==> config.mk <==
export PLATFORM = asap7
export DESIGN_NAME = cic_decimator_flat
export DESIGN_NICKNAME = d
export VERILOG_FILES = /design/src/rtl/dfe_cic_pkg.sv /design/src/rtl/cic_decimator_if.sv /design/src/rtl/cic_integrator_stage.sv /design/src/rtl/cic_decimator.sv /design/src/flat_wrapper.sv
export SDC_FILE = /design/constraint.sdc
export NUM_CORES = 2
export LEC_CHECK = 0
export BUFFER_PORTS_ARGS = -buffer_cell BUFx2_ASAP7_75t_R
export CORE_MARGIN = 1.2
export CORE_UTILIZATION = 40
export CORNER = TC
export DETAILED_ROUTE_END_ITERATION = 10
export MAX_ROUTING_LAYER = M5
export PLACE_DENSITY = 0.63
export SYNTH_ARGS = -nofsm -noshare
export SYNTH_HDL_FRONTEND = slang
export SYNTH_SLANG_ARGS = --single-unit
==> constraint.sdc <==
# times in ps, capacitances in fF
create_clock -name clk -period 2130 [get_ports clk]
set_input_delay 426 -clock clk [delete_from_list [all_inputs] [get_ports clk]]
set_output_delay 426 -clock clk [all_outputs]
set_load 1 [all_outputs]
==> src/rtl/dfe_cic_pkg.sv <==
// Shared constants and helpers for the CIC decimator: accumulator sizing,
// decimation clamp and the output saturation limits.
package dfe_cic_pkg;

  localparam int DEC_SEL_CLAMP = 4;

  function automatic int acc_width(input int data_w, input int n_stages, input int max_dec_log2);
    return data_w + n_stages * max_dec_log2;
  endfunction

  function automatic longint sat_max(input int data_w);
    return (longint'(1) <<< (data_w - 1)) - 1;
  endfunction

  function automatic longint sat_min(input int data_w);
    return -(longint'(1) <<< (data_w - 1));
  endfunction

endpackage

==> src/rtl/cic_decimator_if.sv <==
// Sample-stream and control bundle between the IIR chain, the CIC decimator and its consumer.
interface cic_decimator_if #(
  parameter int DATA_WIDTH = 16
) ();

  // valid_in/valid_out are one-cycle strobes with no backpressure: a sample
  // transfers on every rising edge where its valid is high.
  logic                         valid_in;
  logic signed [DATA_WIDTH-1:0] cic_in;
  logic                         bypass;
  logic [2:0]                   dec_sel;
  logic [1:0]                   gain_sel;
  logic signed [DATA_WIDTH-1:0] cic_out;
  logic                         valid_out;
  logic                         overflow;
  logic                         underflow;

  modport master (
    output valid_in, cic_in, bypass, dec_sel, gain_sel,
    input  cic_out, valid_out, overflow, underflow
  );

  modport slave (
    input  valid_in, cic_in, bypass, dec_sel, gain_sel,
    output cic_out, valid_out, overflow, underflow
  );

endinterface

==> src/rtl/cic_integrator_stage.sv <==
// One wrapping two's-complement integrator of the CIC chain, with enable and synchronous clear.
module cic_integrator_stage #(
  parameter int ACC_W = 36
) (
  input  logic                    clk,
  input  logic                    rst_n,
  input  logic                    i_en,
  input  logic                    i_clr,
  input  logic signed [ACC_W-1:0] i_din,
  output logic signed [ACC_W-1:0] o_acc
);

  logic signed [ACC_W-1:0] r_acc;

  always_ff @(posedge clk or negedge rst_n) begin
    if (!rst_n) begin
      r_acc <= '0;
    end else if (i_clr) begin
      r_acc <= '0;
    end else if (i_en) begin
      r_acc <= r_acc + i_din;
    end
  end

  assign o_acc = r_acc;

endmodule

==> src/rtl/cic_decimator.sv <==
// N-stage CIC decimator (M=1, R=2^dec_sel) with unity-DC-gain rescale, post gain and saturation.
// Define CIC_ROUND_EN for round-half-up on the rescale; default build truncates.
module cic_decimator
  import dfe_cic_pkg::*;
#(
  parameter int DATA_WIDTH   = 16,
  parameter int DATA_FRAC    = 15,
  parameter int N_STAGES     = 5,
  parameter int MAX_DEC_LOG2 = DEC_SEL_CLAMP
) (
  input logic            clk,
  input logic            rst_n,
  cic_decimator_if.slave bus
);

  localparam int ACC_W = acc_width(DATA_WIDTH, N_STAGES, MAX_DEC_LOG2);
  localparam int SH_W  = ACC_W + 4;
  localparam int CNT_W = MAX_DEC_LOG2;
  localparam logic signed [SH_W-1:0] SAT_HI = SH_W'(sat_max(DATA_WIDTH));
  localparam logic signed [SH_W-1:0] SAT_LO = SH_W'(sat_min(DATA_WIDTH));

  if (DATA_FRAC >= DATA_WIDTH) begin : g_bad_frac
    $error("DATA_FRAC must be smaller than DATA_WIDTH");
  end

  logic [2:0]                   r_dec_sel;
  logic                         r_bypass;
  logic [CNT_W-1:0]             r_cnt;
  logic signed [ACC_W-1:0]      r_dly [N_STAGES];
  logic signed [DATA_WIDTH-1:0] r_cic_out;
  logic                         r_valid_out;
  logic                         r_overflow;
  logic                         r_underflow;

  logic [2:0]                   w_dsel;
  logic                         w_cfg_chg;
  logic                         w_clr;
  logic                         w_accept;
  logic                         w_last;
  logic                         w_fire;
  logic [CNT_W-1:0]             w_cnt_max;
  int                           w_shift;
  logic signed [ACC_W-1:0]      w_sext_in;
  logic signed [ACC_W-1:0]      w_int [N_STAGES];
  logic signed [ACC_W-1:0]      w_comb_in [N_STAGES];
  logic signed [ACC_W-1:0]      w_comb_res;
  logic signed [ACC_W:0]        w_rnd;
  logic signed [ACC_W:0]        w_ext;
  logic signed [ACC_W:0]        w_shr;
  logic signed [SH_W-1:0]       w_scaled;
  logic signed [DATA_WIDTH-1:0] w_sat;
  logic                         w_ovf;
  logic                         w_unf;

  assign w_dsel    = (bus.dec_sel > 3'(MAX_DEC_LOG2)) ? 3'(MAX_DEC_LOG2) : bus.dec_sel;
  assign w_cnt_max = CNT_W'((32'd1 << w_dsel) - 32'd1);
  assign w_shift   = N_STAGES * int'(w_dsel);

  // A rate or mode change restarts the filter from zero; bypass keeps it parked there.
  assign w_cfg_chg = (bus.dec_sel != r_dec_sel) || (bus.bypass != r_bypass);
  assign w_clr     = w_cfg_chg || bus.bypass;
  assign w_accept  = bus.valid_in && !w_clr;
  assign w_last    = (r_cnt == w_cnt_max);
  assign w_fire    = w_accept && w_last;
  assign w_sext_in = {{(ACC_W - DATA_WIDTH){bus.cic_in[DATA_WIDTH-1]}}, bus.cic_in};

  for (genvar k = 0; k < N_STAGES; k++) begin : g_int
    if (k == 0) begin : g_first
      cic_integrator_stage #(.ACC_W(ACC_W)) u_stage (
        .clk   (clk),
        .rst_n (rst_n),
        .i_en  (w_accept),
        .i_clr (w_clr),
        .i_din (w_sext_in),
        .o_acc (w_int[k])
      );
    end else begin : g_next
      cic_integrator_stage #(.ACC_W(ACC_W)) u_stage (
        .clk   (clk),
        .rst_n (rst_n),
        .i_en  (w_accept),
        .i_clr (w_clr),
        .i_din (w_int[k-1]),
        .o_acc (w_int[k])
      );
    end
  end

  always_comb begin
    logic signed [ACC_W-1:0] v;
    v = w_int[N_STAGES-1];
    for (int k = 0; k < N_STAGES; k++) begin
      w_comb_in[k] = v;
      v = v - r_dly[k];
    end
    w_comb_res = v;
  end

`ifdef CIC_ROUND_EN
  assign w_rnd = (w_shift > 0) ? ((ACC_W+1)'(1) << (w_shift - 1)) : '0;
`else
  assign w_rnd = '0;
`endif

  // One guard bit keeps the rounding add from wrapping; three more absorb the x8 gain.
  always_comb begin
    w_ext    = {w_comb_res[ACC_W-1], w_comb_res} + w_rnd;
    w_shr    = w_ext >>> w_shift;
    w_scaled = {{3{w_shr[ACC_W]}}, w_shr} <<< bus.gain_sel;
    w_sat    = w_scaled[DATA_WIDTH-1:0];
    w_ovf    = 1'b0;
    w_unf    = 1'b0;
    if (w_scaled > SAT_HI) begin
      w_sat = SAT_HI[DATA_WIDTH-1:0];
      w_ovf = 1'b1;
    end else if (w_scaled < SAT_LO) begin
      w_sat = SAT_LO[DATA_WIDTH-1:0];
      w_unf = 1'b1;
    end
  end

  always_ff @(posedge clk or negedge rst_n) begin
    if (!rst_n) begin
      r_dec_sel <= '0;
      r_bypass  <= 1'b0;
      r_cnt     <= '0;
      for (int k = 0; k < N_STAGES; k++) r_dly[k] <= '0;
    end else begin
      r_dec_sel <= bus.dec_sel;
      r_bypass  <= bus.bypass;
      if (w_clr) begin
        r_cnt <= '0;
        for (int k = 0; k < N_STAGES; k++) r_dly[k] <= '0;
      end else if (w_accept) begin
        r_cnt <= w_last ? '0 : r_cnt + 1'b1;
        if (w_last) begin
          for (int k = 0; k < N_STAGES; k++) r_dly[k] <= w_comb_in[k];
        end
      end
    end
  end

  always_ff @(posedge clk or negedge rst_n) begin
    if (!rst_n) begin
      r_cic_out   <= '0;
      r_valid_out <= 1'b0;
      r_overflow  <= 1'b0;
      r_underflow <= 1'b0;
    end else begin
      r_valid_out <= 1'b0;
      r_overflow  <= 1'b0;
      r_underflow <= 1'b0;
      if (bus.bypass && !w_cfg_chg) begin
        r_valid_out <= bus.valid_in;
        if (bus.valid_in) r_cic_out <= bus.cic_in;
      end else if (w_fire) begin
        r_valid_out <= 1'b1;
        r_cic_out   <= w_sat;
        r_overflow  <= w_ovf;
        r_underflow <= w_unf;
      end
    end
  end

  assign bus.cic_out   = r_cic_out;
  assign bus.valid_out = r_valid_out;
  assign bus.overflow  = r_overflow;
  assign bus.underflow = r_underflow;

endmodule

==> src/flat_wrapper.sv <==
// flat-port wrapper written by rule: the top's interface ports become plain ports
module cic_decimator_flat import dfe_cic_pkg::*;
#(
  parameter int DATA_WIDTH   = 16,
  parameter int DATA_FRAC    = 15,
  parameter int N_STAGES     = 5,
  parameter int MAX_DEC_LOG2 = DEC_SEL_CLAMP
)
  (clk, rst_n, bus_valid_in, bus_cic_in, bus_bypass, bus_dec_sel, bus_gain_sel, bus_cic_out, bus_valid_out, bus_overflow, bus_underflow);
  cic_decimator_if #(.DATA_WIDTH(DATA_WIDTH)) bus_i ();
  input logic clk;
  input logic rst_n;
  input wire logic [$bits(bus_i.valid_in)-1:0] bus_valid_in;
  input wire logic [$bits(bus_i.cic_in)-1:0] bus_cic_in;
  input wire logic [$bits(bus_i.bypass)-1:0] bus_bypass;
  input wire logic [$bits(bus_i.dec_sel)-1:0] bus_dec_sel;
  input wire logic [$bits(bus_i.gain_sel)-1:0] bus_gain_sel;
  output wire logic [$bits(bus_i.cic_out)-1:0] bus_cic_out;
  output wire logic [$bits(bus_i.valid_out)-1:0] bus_valid_out;
  output wire logic [$bits(bus_i.overflow)-1:0] bus_overflow;
  output wire logic [$bits(bus_i.underflow)-1:0] bus_underflow;
  assign bus_i.valid_in = bus_valid_in;
  assign bus_i.cic_in = bus_cic_in;
  assign bus_i.bypass = bus_bypass;
  assign bus_i.dec_sel = bus_dec_sel;
  assign bus_i.gain_sel = bus_gain_sel;
  assign bus_cic_out = bus_i.cic_out;
  assign bus_valid_out = bus_i.valid_out;
  assign bus_overflow = bus_i.overflow;
  assign bus_underflow = bus_i.underflow;
  cic_decimator #(.DATA_WIDTH(DATA_WIDTH), .DATA_FRAC(DATA_FRAC), .N_STAGES(N_STAGES), .MAX_DEC_LOG2(MAX_DEC_LOG2)) u_core (.clk(clk), .rst_n(rst_n), .bus(bus_i));
endmodule
# Word level (Yosys, flattened, before mapping)
# Index checks and enable logic that the tools add are counted.
# W data, S select, Z words.
[totals]
register_bits = 387
latch_bits = 0
ram_bits = 0
romBits = 0
inputBits = 25
output_inout_bits = 19
wordCells = 83
mem_count = 0
[op_classes]
addsub = 12
n_mul = 1
div_mod_pow = 0
n_lt_le_gt_ge = 3
n_eq_ne = 4
shifts = 3
mux = 31
n_bitwise = 0
n_reduce_logical = 12
[ops]
columns = ["operator", "count"]
rows = [
  ["$mux W180", 3],
  ["$mux W36", 10],
  ["$sub A36 B36 Y36", 5],
  ["$add A36 B36 Y36", 4],
  ["$mux W16", 5],
  ["$gt A40 B16 Y1 const B", 1],
  ["$lt A40 B16 Y1 const B", 1],
  ["$sshl A40 B2 Y40", 1],
  ["$sshr A36 B6 Y37", 1],
  ["$add A36 B16 Y36", 1],
  ["$mux W4", 3],
  ["$mux W1", 9],
  ["$mul A3 B3 Y6 const A", 1],
  ["$reduce_bool A2 Y1", 3],
  ["$add A4 B1 Y4 const B", 1],
  ["$eq A4 B4 Y1", 1],
  ["$reduce_and A2 Y1", 2],
  ["$shl A1 B3 Y4 const A", 1],
  ["$sub A4 B1 Y4 const B", 1],
  ["$gt A3 B3 Y1 const B", 1],
  ["$logic_and A1 B1 Y1", 3],
  ["$mux W3", 1],
  ["$ne A3 B3 Y1", 1],
  ["$logic_not A1 Y1", 2],
  ["3 further kinds", 4],
]

# Depth between registers and ports, before layout
[logic_depth]
word_depth = 12
depth_mapped = 50
mapped_depth_nobuf = 46

# By module
# From an unflattened synthesis, not the netlist that was laid out.
[unflattened]
hier_cells = 6568
area_unflattened_um2 = 813.010
[by_module_without_submodules]
columns = ["module", "n_inst", "cells_each", "area_each_um2", "seq_area_each_um2"]
rows = [
  ["cic_decimator", 1, 3592, 453.890, 78.470],
  ["cic_integrator_stage at u_core.g_int[1].g_next.u_stage ...", 4, 599, 72.244, 13.647],
  ["cic_integrator_stage at u_core.g_int[0].g_first.u_stage", 1, 580, 70.144, 13.647],
]

# Least setup slack after synthesis
# Ideal clock, no wire load.
[synth_timing]
path_kind = "register -> register"
from = "register u_core.r_dly[144] (netlist bit)"
to = "register u_core.r_cic_out[11], in the netlist u_core.bus.cic_out[11]"
setup_ps = 28.1
arrival_time_ps = 1561.3
required_time_ps = 2101.9
path_slack_ps = 540.6
stages_incl_launch_ff = 45
n_path_buf = 2
period_less_slack_ps = 1589.4
cell_sequence = "DFFASRHQNx1 -> INVx1 -> AND2x2 -> FAx1 -> INVx1 -> FAx1 -> INVx1 -> FAx1 -> INVx1 -> FAx1 -> MAJx2 -> NAND2x1 -> OA211x2 -> OR3x1 -> OR4x1 -> OA211x2 -> NAND3x1 -> AO211x2 -> (+9 left out) -> XNOR2x1 -> AND3x1 -> AO21x1 -> OR4x1 -> NAND2x2 -> OAI21x1 -> AO21x2 -> AO32x1 -> XNOR2x2 -> BUFx2 -> AOI21x1 -> AO33x2 -> AO221x1 -> OR5x1 -> OR5x1 -> OAI21x1 -> AOI221x1 -> OAI21x1"
[synth_via]
elab_chain_cells = 12
word_cells_on_any_way = 13
cone_classes = "add/sub (5); order compare (2); shift (2); mux (4)"
[synth_lines]
columns = ["item", "line", "text"]
rows = [
  ["start: declaration", "cic_decimator.sv:29", "logic signed [ACC_W-1:0] r_dly [N_STAGES];"],
  ["$sub A36 B36 Y36 (*) (5 in a row)", "cic_decimator.sv:94", "v = v - r_dly[k];"],
  ["$sshr A36 B6 Y37 (*)", "cic_decimator.sv:108", "w_shr = w_ext >>> w_shift;"],
  ["$sshl A40 B2 Y40 (*)", "cic_decimator.sv:109", "w_scaled = {{3{w_shr[ACC_W]}}, w_shr} <<< bus.gain_sel;"],
  ["$lt A40 B16 Y1", "cic_decimator.sv:116", "end else if (w_scaled < SAT_LO) begin"],
  ["$mux W16", "cic_decimator.sv:116", ""],
  ["$mux W16 (*)", "cic_decimator.sv:113", "if (w_scaled > SAT_HI) begin"],
  ["$mux W16 (*)", "cic_decimator.sv:156", "end else if (w_fire) begin"],
  ["$mux W16 (*)", "cic_decimator.sv:153", "if (bus.bypass && !w_cfg_chg) begin"],
  ["end signal: assignment", "cic_decimator.sv:155", "if (bus.valid_in) r_cic_out <= bus.cic_in;"],
  ["end signal: assignment", "cic_decimator.sv:158", "r_cic_out <= w_sat;"],
  ["end: declaration", "cic_decimator.sv:30", "logic signed [DATA_WIDTH-1:0] r_cic_out;"],
]
# Every way passes the cells marked *; elsewhere a longest branch is shown, timed or not. The select of a mux whose other input is x is not followed.
# A chain may end at the register's enable or synchronous reset.

# Worst setup path after layout
[layout_timing]
from = "register u_core.g_int[4].g_next.u_stage.r_acc[0]"
to = "register u_core.r_cic_out[12], in the netlist u_core.bus.cic_out[12]"
[layout_via]
elab_chain_cells = 12
word_cells_on_any_way = 13
cone_classes = "add/sub (5); order compare (2); shift (2); mux (4)"
[layout_lines]
columns = ["item", "line", "text"]
rows = [
  ["start: declaration", "cic_integrator_stage.sv:13", "logic signed [ACC_W-1:0] r_acc;"],
  ["start signal: assignment", "cic_integrator_stage.sv:21", "r_acc <= r_acc + i_din;"],
  ["$sub A36 B36 Y36 (*) (5 in a row)", "cic_decimator.sv:94", ""],
  ["$sshr A36 B6 Y37 (*)", "cic_decimator.sv:108", ""],
  ["$sshl A40 B2 Y40 (*)", "cic_decimator.sv:109", ""],
  ["$lt A40 B16 Y1", "cic_decimator.sv:116", ""],
  ["$mux W16", "cic_decimator.sv:116", ""],
  ["$mux W16 (*)", "cic_decimator.sv:113", ""],
  ["$mux W16 (*)", "cic_decimator.sv:156", ""],
  ["$mux W16 (*)", "cic_decimator.sv:153", ""],
]
# Marked as above.

==> summary.md <==
| Metric | Value |
|---|---|
| Kind of critical path | register to register |
| Gr ovfl total | 0 |
| Die W | 43.1 um |
| Overall die area | 1850 sq um |
| GRT Util Overall | 0.114 |
| Multi-input logic area | 470 sq um |
| Peak supply drop | 0.000575 V |
| Dominant cells by area after synthesis | DFFASRHQNx1 22%, XNOR2x2 7.3%, MAJx2 6.3%, OA21x2 4.6%, AND2x2 4.6% |
| CTS H-Tree Depth | 1 |
| Slew Viols, Final | 0 |
| Placed cell area | between 600 and 700 sq um |
| Synthesized flop and latch total | 387 |
| Slowest stage delay, CP | ~100 ps |
| Yosys warnings | 1 |
| Finish-stage setup viols | 0 |
| Fmax | 558 MHz |
| Critical R2R Capture | u_core.bus.cic_out[12]$_DFFE_PN0P_ |
| Max-cap viol count | 0 |
| Maximum clock path buffer count | 3 |
| P_leak | 664 nW |
| Post CTS Setup Buffer Count | 0 |
| Top_reg_cell synth | DFFASRHQNx1 |
| Relative slew slack | 0.172 |
| I/O Buffers | between 40 and 50 |
| Yosys cell types | 56 |
| Initial DRT Pass Iterations | 4 |
| Final min period | 1792 ps |
| Crit. End Element | register |
| Pwr/cell area | 602 nW/um^2 |
| Hold slack final | 57.2 ps |
| Resize count post-CTS | 0 |
| Fill cells | 8022 |
| Initial Utilization | 0.402 |
| Finished Layout Cells | around 5600 |
| Ant. Diodes | 0 |
| Worst hold stages | 1 |
| Switching Share | 0.374 |
| Seq/Total Area, Yosys | 0.222 |
| Row cnt | 150 |
| Vias in the first global route | approximately 43000 |
| Largest net degree at the start of global routing | 119 |
| Cts bufs inserted | 25 |
| Synth async-reset ratio | 1.00 |
| Slowest cell on crit path | FAx1 |
| XOR/XNOR Fraction of Synth Area | 0.111 |
| Core ar. | 1640 sq um |
| HP Class | register to register |
| Hold-fix buffers, CTS | 0 |
| DR vias | 48500 |
| ANT nets after route | 0 |
| Reg2reg path depth | between 40 and 50 |
| Reg area | 147 sq um |
| Reg2reg setup slack | 338 ps |
| Layout Nets | 5264 |
| Final Hold Viols | 0 |
| Final Cell Area | 677 sq um |
| P_sw | 0.000152 W |
| Clock root cell | BUFx8 |
| Unrepaired setup endpoints after global routing | false |
| Post-DP HPWL | approximately 10000 um |
| P_int | around 0.00025 W |
| Hold Path Origin | u_core.r_dly[6]$_DFFE_PN0P_ |
| Combinational power share | 0.255 |
| DIE HEIGHT | 43.1 um |
| Vias/cell | 8.66 |
| Cell count after synthesis | ~5000 |
| WP buf/inv | 3 |
| CP Max Fanout | 17 |
| M4 WL post-DR | 1120 um |
| Top sig layer | M5 |
| Mean area per synthesized cell | 0.129 sq um |
| Post-route clock skew | 14.1 ps |
| R2r startpoint | u_core.g_int[4].g_next.u_stage.o_acc[0]$_DFFE_PN0P_ |
| Placed insts | 5558 |
| Sum Neg Setup Slack | 0 ps |
| Mapped Area | 661 sq um |
| CTS tree | built |
| Area share of fa/ha/maj cells after synthesis | 0.0717 |
| Commonest non-fill, non-tap cells in the layout | 387 x DFFASRHQNx1, 387 x TIEHIx1, 344 x AND2x2 |
| Post-DR wirelength/cell | 2.50 um |
| Drt initial violations | 1268 |
| Gpl congestion | 0.641 |
| Largest delay share family, worst path | simple AND/OR/NAND/NOR gates |
| Reg power frac | 0.316 |
| Endpoint, Worst Hold | u_core.r_dly[6]$_DFFE_PN0P_ |
| Clock Latency Late Sink | between 100 and 150 ps |
| Clock transition at path regs | 18 ps |
| Area leader, netlist | DFFASRHQNx1 |
| Critical Path RT | around 2200 ps |
| Final WL | between 10000 and 15000 um |
| Share of layout cells above drive strength 1 | 0.368 |
| CTS Sinks | 387 |
| Yosys top cell area share | 0.222 |
| M3 wire length | 7070 um |
| Worst-margin pin slew | about 260 ps |
| Compound-Gate Fraction of Synth Area | 0.307 |
| Final period util | 0.841 |
| Remaining DRCs | 0 |
| Post-layout util | 0.411 |
| Clk pwr share | 0.429 |
| Worst setup SP type | register |
| Critical path arrival | 1874 ps |
| First-pass GRT wire length | 21900 um |
| I/O Pins | 44 |
| Main combinational cell family by area after synthesis | compound AO/OA/AOI/OAI gates |
| Status | completed |
| Area Overhead vs Synth | 2.34% |
| Simple-Gate Fraction of Synth Area | 0.222 |
| M2 wire length | 5650 um |
[per-stage QoR]
step	power, W	setup slack [ps]
2_1_floorplan	0.000216	541
3_3_place_gp	0.000235	372
3_5_place_dp	0.000235	354
4_1_cts	0.000410	349
5_1_grt	0.000423	272
6_report	0.000407	338
[cells by family (layout without fill, tap and decap cells)]
group	Yosys count	in the layout
AOI/OAI and AO/OA	1628	1628
and+or+nand+nor	1571	1571
buffers and inverters	725	455
xor gates and xnor gates	455	455
DFF	387	387
adders and majority gates	345	345
other	1	387
[worst max-delay path by stage]
| stage | from | endpoint | cells after the start |
|---|---|---|---|
| floorplan | u_core.r_dly[144]$_DFFE_PN0P_ | u_core.bus.cic_out[11]$_DFFE_PN0P_ | 44 |
| global placement | u_core.g_int[4].g_next.u_stage.o_acc[0]$_DFFE_PN0P_ | u_core.bus.cic_out[5]$_DFFE_PN0P_ | 42 |
| detailed placement | u_core.g_int[4].g_next.u_stage.o_acc[0]$_DFFE_PN0P_ | u_core.bus.cic_out[5]$_DFFE_PN0P_ | 42 |
| CTS | u_core.g_int[4].g_next.u_stage.o_acc[0]$_DFFE_PN0P_ | u_core.bus.cic_out[12]$_DFFE_PN0P_ | 42 |
| global route | u_core.g_int[4].g_next.u_stage.o_acc[0]$_DFFE_PN0P_ | u_core.bus.cic_out[14]$_DFFE_PN0P_ | 42 |
| finish | u_core.g_int[4].g_next.u_stage.o_acc[0]$_DFFE_PN0P_ | u_core.bus.cic_out[12]$_DFFE_PN0P_ | 42 |
[metal layers]
layer | track usage | vias up
M7 | - | -
M5 | 0.00791 | 0
M6 | - | 0
M2 | 0.216 | 28000
M4 | 0.0151 | 116
M1 | - | 18400
M3 | 0.184 | 2075
[power by group through the flow]
stage	Combinational, W	Clock (W)	Sequential (W)
5_1_grt	0.000109	0.000185	0.000129
2_1_floorplan	0.0000851	0	0.000131
3_5_place_dp	0.000103	0	0.000132
4_1_cts	0.000103	0.000178	0.000129
6_report	0.000104	0.000175	0.000129
3_3_place_gp	0.000103	0	0.000132
[cell usage after synthesis (146+ instances only)]
cell,number
DFFASRHQNx1,387
OA21x2,298
AND3x1,319
XOR2x2,146
AO32x1,159
AO21x1,261
AND2x2,344
INVx1,337
XNOR2x2,302
BUFx2,364
MAJx2,316
NAND2x1,291
AOI21x1,238
[cell type report]
cell class | count | share of cell area
multi-input combinational | 3999 | 0.695
sequential | 387 | 0.217
tie | 387 | 0.0250
inverter | 339 | 0.0220
tap | 376 | 0.0162
clock buffer | 29 | 0.0121
timing repair buffer | 71 | 0.00976
clock inverter | 16 | 0.00299
[registers in the layout, indices dropped and copies added, names as in the netlist]
| register | flops |
|---|---|
| u_core.g_int.g_first.u_stage.o_acc | 36 |
| u_core.bus.overflow | 1 |
| u_core.bus.cic_out | 16 |
| u_core.bus.valid_out | 1 |
| u_core.g_int.g_next.u_stage.o_acc | 144 |
| u_core.r_dec_sel | 3 |
| u_core.r_bypass | 1 |
| u_core.r_dly | 180 |
| u_core.r_cnt | 4 |
| u_core.bus.underflow | 1 |
Note: power is estimated with default switching activity, not from simulation.
